[src/rtl/dcache_pkg.sv]
// Shared dcache definitions: cache op encodings, rewind sequencer states
// and the request record carried on the single dcache request port.
package dcache_pkg;

    // ROB tag width carried in the request record; rewind_ctrl's
    // OOO_TAG_SIZE parameter is expected to match it.
    localparam int ROB_TAG_W = 10;

    typedef enum logic [2:0] {
        NO_OP = 3'd0,
        LD    = 3'd1,
        ST    = 3'd2,
        RD    = 3'd3,
        WR    = 3'd4,
        INV   = 3'd5,
        UPD   = 3'd6,
        WR_LD = 3'd7
    } cache_op_e;

    typedef enum logic [1:0] {
        RW_IDLE   = 2'd0,
        RW_DRAIN  = 2'd1,
        RW_REPLAY = 2'd2,
        RW_DONE   = 2'd3
    } rewind_state_e;

    typedef struct packed {
        logic [31:0]          addr;
        logic [31:0]          data;
        cache_op_e            op;
        logic [1:0]           size;
        logic [ROB_TAG_W-1:0] tag;
    } cache_req_t;

    // Builds a request record from its fields.
    function automatic cache_req_t make_req(
        input logic [31:0]          addr,
        input logic [31:0]          data,
        input cache_op_e            op,
        input logic [1:0]           size,
        input logic [ROB_TAG_W-1:0] tag
    );
        cache_req_t r;
        r.addr = addr;
        r.data = data;
        r.op   = op;
        r.size = size;
        r.tag  = tag;
        return r;
    endfunction

endpackage

[src/rtl/cache_req_reg.sv]
// Stall-aware output register for the dcache request port.
// Load captures a new request; while stalled the current request holds;
// once accepted with nothing new to load, valid drops (payload is kept).
// The caller must not assert i_load while a valid request is stalled.
module cache_req_reg
    import dcache_pkg::*;
(
    input  logic       clk,
    input  logic       rst,
    input  logic       i_load,
    input  cache_req_t i_req,
    input  logic       i_stall,
    output logic       o_valid,
    output cache_req_t o_req
);

    logic       r_valid;
    cache_req_t r_req;

    // Load / hold / clear of the registered request.
    always_ff @(posedge clk or posedge rst) begin
        if (rst) begin
            r_valid <= 1'b0;
            r_req   <= '0;
        end else if (i_load) begin
            r_valid <= 1'b1;
            r_req   <= i_req;
        end else if (!i_stall) begin
            r_valid <= 1'b0;
        end
    end

    assign o_valid = r_valid;
    assign o_req   = r_req;

endmodule

[src/rtl/rewind_ctrl.sv]
// Rewind sequencer and dcache port arbiter.
// The LSU owns the port in IDLE. A ROB resteer stalls the LSU, waits
// DRAIN_CYCLES for in-flight ops to clear, then replays every flushed
// rewind-buffer entry as a restoring store before handing the port back.
// Optional feature macro: REWIND_CTRL_PERF_EN adds two 16-bit saturating
// counters (perf_rewinds, perf_replays) as output ports.
module rewind_ctrl
    import dcache_pkg::*;
#(
    parameter int OOO_TAG_SIZE = ROB_TAG_W,
    parameter int DRAIN_CYCLES = 3
) (
    input  logic                    clk,
    input  logic                    rst,
    input  logic                    rob_resteer,
    input  logic                    rw_valid,
    input  logic                    rw_empty,
    input  logic [31:0]             rw_addr,
    input  logic [31:0]             rw_data,
    input  logic [1:0]              rw_size,
    input  logic [OOO_TAG_SIZE-1:0] rw_tag,
    output logic                    rw_dealloc,
    input  logic                    req_valid,
    input  logic [31:0]             req_addr,
    input  logic [31:0]             req_data,
    input  logic [2:0]              req_op,
    input  logic [1:0]              req_size,
    input  logic [OOO_TAG_SIZE-1:0] req_tag,
    output logic                    req_ready,
    output logic                    cache_valid,
    output logic [31:0]             cache_addr,
    output logic [31:0]             cache_data,
    output logic [2:0]              cache_op,
    output logic [1:0]              cache_size,
    output logic [OOO_TAG_SIZE-1:0] cache_tag,
    input  logic                    cache_stall,
    output logic                    rewind_busy,
    output logic                    rewind_done
`ifdef REWIND_CTRL_PERF_EN
    ,
    output logic [15:0]             perf_rewinds,
    output logic [15:0]             perf_replays
`endif
);

    localparam int CNT_W = $clog2(DRAIN_CYCLES + 1);
    localparam logic [CNT_W-1:0] CNT_LOAD = CNT_W'(DRAIN_CYCLES - 1);

    rewind_state_e    r_state;
    rewind_state_e    w_next_state;
    logic [CNT_W-1:0] r_cnt;
    logic [CNT_W-1:0] w_next_cnt;

    logic       w_pop;
    logic       w_ready;
    logic       w_done;
    logic       w_slot_free;
    logic       w_lsu_load;
    logic       w_load;
    cache_req_t w_lsu_req;
    cache_req_t w_rw_req;
    cache_req_t w_load_req;
    logic       w_out_valid;
    cache_req_t w_out_req;

    // The output slot can take a new request when empty or being accepted.
    assign w_slot_free = !w_out_valid || !cache_stall;

    // State and drain counter registers.
    always_ff @(posedge clk or posedge rst) begin
        if (rst) begin
            r_state <= RW_IDLE;
            r_cnt   <= '0;
        end else begin
            r_state <= w_next_state;
            r_cnt   <= w_next_cnt;
        end
    end

    // Next-state, drain counter and port-ownership decisions.
    always_comb begin
        w_next_state = r_state;
        w_next_cnt   = r_cnt;
        w_pop        = 1'b0;
        w_ready      = 1'b0;
        w_done       = 1'b0;
        case (r_state)
            RW_IDLE: begin
                // A resteer refuses the same-cycle LSU request.
                w_ready = !rob_resteer && w_slot_free;
                if (rob_resteer) begin
                    w_next_state = RW_DRAIN;
                    w_next_cnt   = CNT_LOAD;
                end
            end
            RW_DRAIN: begin
                if (rob_resteer) begin
                    w_next_cnt = CNT_LOAD;
                end else if (r_cnt == '0) begin
                    // Wait for any still-stalled issued request to leave.
                    if (!w_out_valid) begin
                        w_next_state = RW_REPLAY;
                    end
                end else begin
                    w_next_cnt = r_cnt - CNT_W'(1);
                end
            end
            RW_REPLAY: begin
                // A stalled cache blocks pops even with an empty slot.
                w_pop = rw_valid && !cache_stall;
                if ((rw_empty || !rw_valid) && w_slot_free) begin
                    w_next_state = RW_DONE;
                end
            end
            RW_DONE: begin
                w_done       = 1'b1;
                w_next_state = RW_IDLE;
            end
            default: begin
                w_next_state = RW_IDLE;
            end
        endcase
    end

    assign w_lsu_load = w_ready && req_valid;
    assign w_load     = w_lsu_load || w_pop;
    assign w_lsu_req  = make_req(req_addr, req_data, cache_op_e'(req_op), req_size, req_tag);
    assign w_rw_req   = make_req(rw_addr, rw_data, ST, rw_size, rw_tag);
    assign w_load_req = w_pop ? w_rw_req : w_lsu_req;

    cache_req_reg u_cache_req_reg (
        .clk     (clk),
        .rst     (rst),
        .i_load  (w_load),
        .i_req   (w_load_req),
        .i_stall (cache_stall),
        .o_valid (w_out_valid),
        .o_req   (w_out_req)
    );

    assign cache_valid = w_out_valid;
    assign cache_addr  = w_out_req.addr;
    assign cache_data  = w_out_req.data;
    assign cache_op    = w_out_req.op;
    assign cache_size  = w_out_req.size;
    assign cache_tag   = w_out_req.tag;

    assign rw_dealloc  = w_pop;
    assign req_ready   = w_ready;
    assign rewind_busy = (r_state != RW_IDLE);
    assign rewind_done = w_done;

`ifdef REWIND_CTRL_PERF_EN
    logic [15:0] r_perf_rewinds;
    logic [15:0] r_perf_replays;

    // Saturating counts of completed passes and replayed entries.
    always_ff @(posedge clk or posedge rst) begin
        if (rst) begin
            r_perf_rewinds <= '0;
            r_perf_replays <= '0;
        end else begin
            if (w_done && (r_perf_rewinds != 16'hFFFF)) begin
                r_perf_rewinds <= r_perf_rewinds + 16'd1;
            end
            if (w_pop && (r_perf_replays != 16'hFFFF)) begin
                r_perf_replays <= r_perf_replays + 16'd1;
            end
        end
    end

    assign perf_rewinds = r_perf_rewinds;
    assign perf_replays = r_perf_replays;
`endif

endmodule
[config.mk]
export PLATFORM = asap7
export DESIGN_NAME = rewind_ctrl
export DESIGN_NICKNAME = d
export VERILOG_FILES = /design/src/rtl/dcache_pkg.sv /design/src/rtl/cache_req_reg.sv /design/src/rtl/rewind_ctrl.sv
export SDC_FILE = /design/constraint.sdc
export NUM_CORES = 1
export LEC_CHECK = 0
export BUFFER_PORTS_ARGS = -buffer_cell BUFx4_ASAP7_75t_R
export CORE_ASPECT_RATIO = 0.5
export CORE_MARGIN = 1.2
export CORE_UTILIZATION = 35
export CORNER = TC
export CTS_BUF_LIST = BUFx8_ASAP7_75t_R
export DETAILED_ROUTE_END_ITERATION = 10
export PLACE_DENSITY = 0.74
export SYNTH_ARGS = -nofsm -noshare
export SYNTH_HDL_FRONTEND = slang
export SYNTH_SLANG_ARGS = --single-unit
[constraint.sdc]
# times in ps, capacitances in fF
create_clock -name clk -period 244 [get_ports clk]
set_input_delay 48.8 -clock clk [delete_from_list [all_inputs] [get_ports clk]]
set_output_delay 48.8 -clock clk [all_outputs]
set_load 3 [all_outputs]
==> reports/qor.yml, run 1 <==
status: "finished with violations"
violations: "negative setup slack"
crit_required_ps: 293
clk_latency_ps: 54
drt_iter0_markers: 171
dieArea_um2: 288.4
clk_pin_slew_ps: 17
portBuffers: 245
drt_first_pass_iters: 4
route.top_layer_used: "M7"
cts_buffers: 9
num_vias: 6695
ys_types: 24
cellPowerDensity_nw_per_um2: 22890
slew_headroom: 0.6848
grt_max_degree: 61
start_util: 0.3598
max_stage_delay_ps: 65
final_area_um2: 111.0
setup_viol: 83
tns_ps: -2849
core_area_um2: 203.4
n_antenna_cell: 0
slew_violations: 0
fp.dieH_um: 12.62
path_cells: "INVx2, OR4x2, BUFx6f, BUFx16f, OR2x2, OA211x2"
dr_wl_m3_um: 1024
dr_wl_m4_um: 185
cts-root-buf: "BUFx8"
worstPathArrival_ps: 335
grt_pass1_vias: 6457
placedCellCount: 945
max-vdd-ir-drop_mv: 5.444
utilization: 0.5460
io_pins: 246
nets: 1064
gp_congestion: 0.5623
skew_ps: 3.060
post_drt_wl_per_cell_um: 2.291
hold_buffers: 0
wirelength_m2_um: 739
syn_area_um2: 73.18
final_hold_viol_count: 0
drt-total-wl_um: 2247
fin_crit_sh: 1.175
end_kind: "flop"
avgSynthCellArea_um2: 0.1319
detailed_place_hpwl_um: 1640
row_count: 37
h-tree-depth: 3
finalNonFillerCells: 981
synth.yosys.seq_area_share: 0.4351
crit_path_top_delay_cell: "DFFASRHQNx1"
cp_max_fo: 60
fin_ws_ps: -42.75
grt_use_total: 0.08958
ys_ff_latch: 84
postSynthCellCount: 555
yosys_warnings: 1
grt_pass1_wl_um: 3316
drc: 0
rsz0062_at_grt: "yes"
drv_cap: 0
placed_cell_area_um2: 104.3
tritoncts: "done"
via_per_inst: 6.825
fmax_mhz: 3487
die_x_um: 22.85
cp-start-kind: "flop"
layout-drive-gt1-share: 0.5347
critical_path_class: "flop to flop"
clockBufferDepth: 2
totalPowerFinal_mw: 2.541
power_leakage_nw: 105.2
cts_sinks: 84
fin_crit_ps: 286.8
worst_pin_slew_ps: 100.9
drtAntennaViolNets: 0
hold_class: "input pin to async pin"
grt-ovfl-total: 0
areaGrowthSynthToFinish_pct: 51.74
[critical path: cells and delay by family (launching register included)]
family          cells  cell delay (ps)
simple gates        2               89
buf+inv             3               61
flops               1               65
compound gates      1               37
[power breakdown]
group          switching (mW)  internal [mW]
combinational           0.604          0.789
clock                   0.144          0.169
sequential              0.138          0.697
total                   0.886           1.66
[through the flow]
stage,setup WS (ps),hold slack (ps)
after floorplan,-24.01,58.12
after detailed placement,-32.54,60.88
after CTS,-37.27,19.31
after global routing,-47.82,17.66
after global placement,-30.74,59.72
final,-42.75,19.53
[layout make-up]
| cell class | instances | area (µm²) |
|---|---|---|
| clock inverters | 4 | 0.1895 |
| flip-flops and latches | 84 | 31.84 |
| well taps | 74 | 2.158 |
| tie cells | 84 | 3.674 |
| inverters | 89 | 3.951 |
| fillers | 1034 | 92.34 |
| multi-input cells | 331 | 32.91 |
| repair buffers | 303 | 34.22 |
| clock buffers | 12 | 2.100 |
[sequential cells by signal, summed over array words and instances, names as in the netlist]
signal                   flops
u_cache_req_reg.o_valid      1
r_cnt                        2
u_cache_req_reg.o_req       79
r_state                      2
[placed cells by master, fill, tap and decap left out, drive strengths merged, types with 2 or more instances in the layout]
master | synthesis | final
BUF | 50 | 315
OR2 | 77 | 77
OR3 | 4 | 4
NOR2 | 3 | 3
AO21 | 6 | 6
OA211 | 79 | 79
DFFASRHQN | 84 | 84
INV | 89 | 93
OR4 | 76 | 76
NAND2 | 79 | 79
AO32 | 2 | 2
TIEHI | 1 | 84
[cells in the mapped netlist (all sizes together)]
library cell | n | area (µm²)
AND3 | 1 | 0.08748
INV | 89 | 3.922
OR3 | 4 | 0.3499
NAND2 | 79 | 7.028
AO32 | 2 | 0.2333
OA211 | 79 | 9.215
AO21 | 6 | 0.5249
DFFASRHQN | 84 | 31.84
AND2 | 1 | 0.08748
BUF | 50 | 4.651
NOR2 | 3 | 0.3208
OAI22 | 1 | 0.1458
OAI21 | 1 | 0.1166
OA21 | 1 | 0.1021
TIEHI | 1 | 0.04374
OR4 | 76 | 7.771
OR2 | 77 | 6.736
[cells by family (layout without fill, tap and decap cells)]
kind of cell | count (synthesis) | count (layout) | share of synthesized area
buffers and inverters | 139 | 408 | 0.1172
other | 1 | 84 | 0.0005977
DFF | 84 | 84 | 0.4351
and+or+nand+nor | 241 | 241 | 0.3058
AOI/OAI and AO/OA | 90 | 90 | 0.1413
[metal layers]
layer / vias up / track usage
M1: 2469 / -
M2: 3500 / 0.1751
M3: 473 / 0.1683
M4: 247 / 0.02792
M5: 4 / 0.07376
M6: 2 / 0
M7: - / 0
[worst paths after layout]
check / slack [ps] / start / end / cells past startpoint
setup reg to reg: -43 / r_state[0] / u_cache_req_reg.o_req[71] / 6
setup / recovery: -43 / r_state[0] / u_cache_req_reg.o_req[71] / 6
min in group clk: 42 / rw_empty / r_state[0] / 3
hold reg to reg: 60 / r_cnt[1] / r_cnt[1] / 1
hold / removal: 20 / rst / u_cache_req_reg.o_req[68] / 2
max in group asynchronous: 145 / rst / r_cnt[1] / 3
[what timing repair did]
action,4_1_cts,5_1_grt
cloned,0,8
endpoints found under the hold margin,0,0
gates resized for setup,20,21
pin swaps,2,46
endpoints found under the setup margin,82,83
setup buffers,7,7
Note: power is estimated with default switching activity, not from simulation.
==> inputs of run 2 (changes only) <==
--- a/config.mk
+++ b/config.mk
@@ -14,3 +14,3 @@
 export DETAILED_ROUTE_END_ITERATION = 10
-export PLACE_DENSITY = 0.74
+export PLACE_DENSITY = 0.72
 export SYNTH_ARGS = -nofsm -noshare
==> constraint.sdc (replaced) <==
# times in ps, capacitances in fF
create_clock -name clk -period 344 [get_ports clk]
set_input_delay 68.8 -clock clk [delete_from_list [all_inputs] [get_ports clk]]
set_output_delay 68.8 -clock clk [all_outputs]
set_load 0.5 [all_outputs]
==> run 2 against run 1 <==
  * The run now ends clean
  * Sequential power is 29% lower
  * Utilization is 3.5 points lower
  * Fmax is 12% lower
  * Worst hold slack better by 23 ps
  * Register-to-register slack better by 60 ps
  * Clock skew is 0.70 ps higher
  * Clock power is 33% lower
  * Power is 38% lower
  * Routed wire length is 5.1% lower
  * Worst setup slack better by 60 ps
  * First-iteration DRC count is 6.4% lower
  * Cell area is 6.5% lower
  * Critical path type unchanged
  * Highest routed layer is now M5
==> reports/qor.yml, run 2 (synthesis gave the netlist of run 1 again) <==
drc: 0
clk_pin_slew_ps: 18
core_area_um2: 203.4
areaGrowthSynthToFinish_pct: 41.94
slew_violations: 0
h-tree-depth: 3
status: "finished clean"
cp-start-kind: "flop"
startpoint: "r_state[0]"
largest_reg_flops: 79
setup_viol: 0
portBuffers: 245
regToRegSetupSlack_ps: 17
cp.depth: 6
cts_resized: 0
gp_congestion: 0.5526
n_antenna_cell: 0
crit_path_top_delay_cell: "DFFASRHQNx1"
grt_pass1_wl_um: 3254
layout_common_cells: "BUFx4 (245), INVx1 (87), DFFASRHQNx1 (84), TIEHIx1 (84), OA211x2 (79)"
critical_path.top_delay_family: "simple AND/OR/NAND/NOR gates"
seq_area_um2: 31.84
path_cells: "BUFx3, INVx2, OR4x2, BUFx3, OR2x2, OA211x2"
multi_input_area_um2: 32.73
num_vias: 6501
wirelength_m2_um: 717
drt_iter0_markers: 160
detailed_place_hpwl_um: 1581
drtAntennaViolNets: 0
dr_wl_m3_um: 967
row_count: 37
fin_crit_sh: 0.9495
max_stage_delay_ps: 73
cellPowerDensity_nw_per_um2: 15090
tns_ps: 0
cts_sinks: 84
cts_buffers: 9
tritoncts: "done"
dr_wl_m4_um: 167
fill_cells: 1068
dieArea_um2: 288.4
max-vdd-ir-drop_mv: 3.271
fp.dieH_um: 12.62
skew_ps: 3.756
fin_crit_ps: 326.6
slew_headroom: 0.5325
grt-ovfl-total: 0
end_kind: "flop"
critical_path_class: "flop to flop"
grt_use_total: 0.08758
post_drt_wl_per_cell_um: 2.264
start_util: 0.3598
worstPathArrival_ps: 374
via_per_inst: 6.901
post-place-ws_ps: 38.03
mostFrequentLayoutCell: "BUFx4"
hold_class: "input pin to async pin"
rsz0062_at_grt: "no"
clk_latency_ps: 54
timing.rr.end: "u_cache_req_reg.o_req[67]"
crit_required_ps: 391
reg2reg_from: "r_state[0]"
crit_buf_inv: 3
endpoint: "u_cache_req_reg.o_req[67]"
fmax_mhz: 3062
worst_pin_slew_ps: 149.6
grt_pass1_vias: 6153
die_x_um: 22.85
power_leakage_nw: 88.34
clockBufferDepth: 2
drv_cap: 0
layout-drive-gt1-share: 0.5127
drt_first_pass_iters: 4
cts-root-buf: "BUFx8"
io_pins: 246
fin_ws_ps: 17.38
nets: 1027
cp_max_fo: 44
grt_max_degree: 64
crit_path_frequent_cell: "BUFx3"
drt-total-wl_um: 2133
worstRegToRegCells: 6
final_hold_viol_count: 0
## run 2: cell count changes in the layout (fill, tap and decap cells not counted), moves of 4 or more
cell and delta:
BUFx3 -14, BUFx6f -12, BUFx12f -8, BUFx16f -4
BUFx4 +4
## run 2: what timing repair did
item | CTS | global route
endpoints found under the hold margin | 0 | 0
hold buffers | 0 | 0
setup buffers | 0 | 2
setup endpoints to repair | 0 | 1
## run 2: power by group
group / switching, mW / internal (mW)
Combinational: 0.281 / 0.482
Sequential: 0.0993 / 0.494
Clock: 0.101 / 0.111
## run 2: layout make-up
| type | count | share of cell area |
|---|---|---|
| Clock buffer | 11 | 0.01853 |
| Clock inverter | 3 | 0.001684 |
| Inverter | 89 | 0.03790 |
| Multi-Input combinational cell | 331 | 0.3151 |
| Sequential cell | 84 | 0.3066 |
| Tap cell | 74 | 0.02077 |
| Tie cell | 84 | 0.03537 |
| Timing Repair Buffer | 266 | 0.2640 |
## run 2: metal layers
metal | vias up | track usage | share of wire
M1 | 2393 | - | -
M2 | 3410 | 0.1724 | 0.34
M3 | 451 | 0.1646 | 0.45
M4 | 247 | 0.02859 | 0.078
M5 | 0 | 0.06927 | 0.13
M6 | 0 | 0 | 0
M7 | - | 0 | 0
## run 2: stage by stage
stage                     instances  power, mW    util  area, µm²  hold slack, ps
after floorplan                 638      1.040       -      76.81           58.12
after global placement          926      1.355  0.4995      101.6           59.60
after detailed placement        926      1.361  0.4995      101.6           60.76
after CTS                       940      1.573  0.5099      103.7           43.19
after global routing            942      1.625  0.5107      103.9           41.43
final                           942      1.568  0.5107      103.9           42.15
## run 2: how the worst min path moves through the flow
stage	start	to
2_1_floorplan	r_cnt[1]	r_cnt[1]
3_3_place_gp	r_cnt[1]	r_cnt[1]
3_5_place_dp	r_cnt[1]	r_cnt[1]
4_1_cts	rst	u_cache_req_reg.o_req[72]
5_1_grt	rst	u_cache_req_reg.o_req[72]
6_report	rst	u_cache_req_reg.o_req[72]
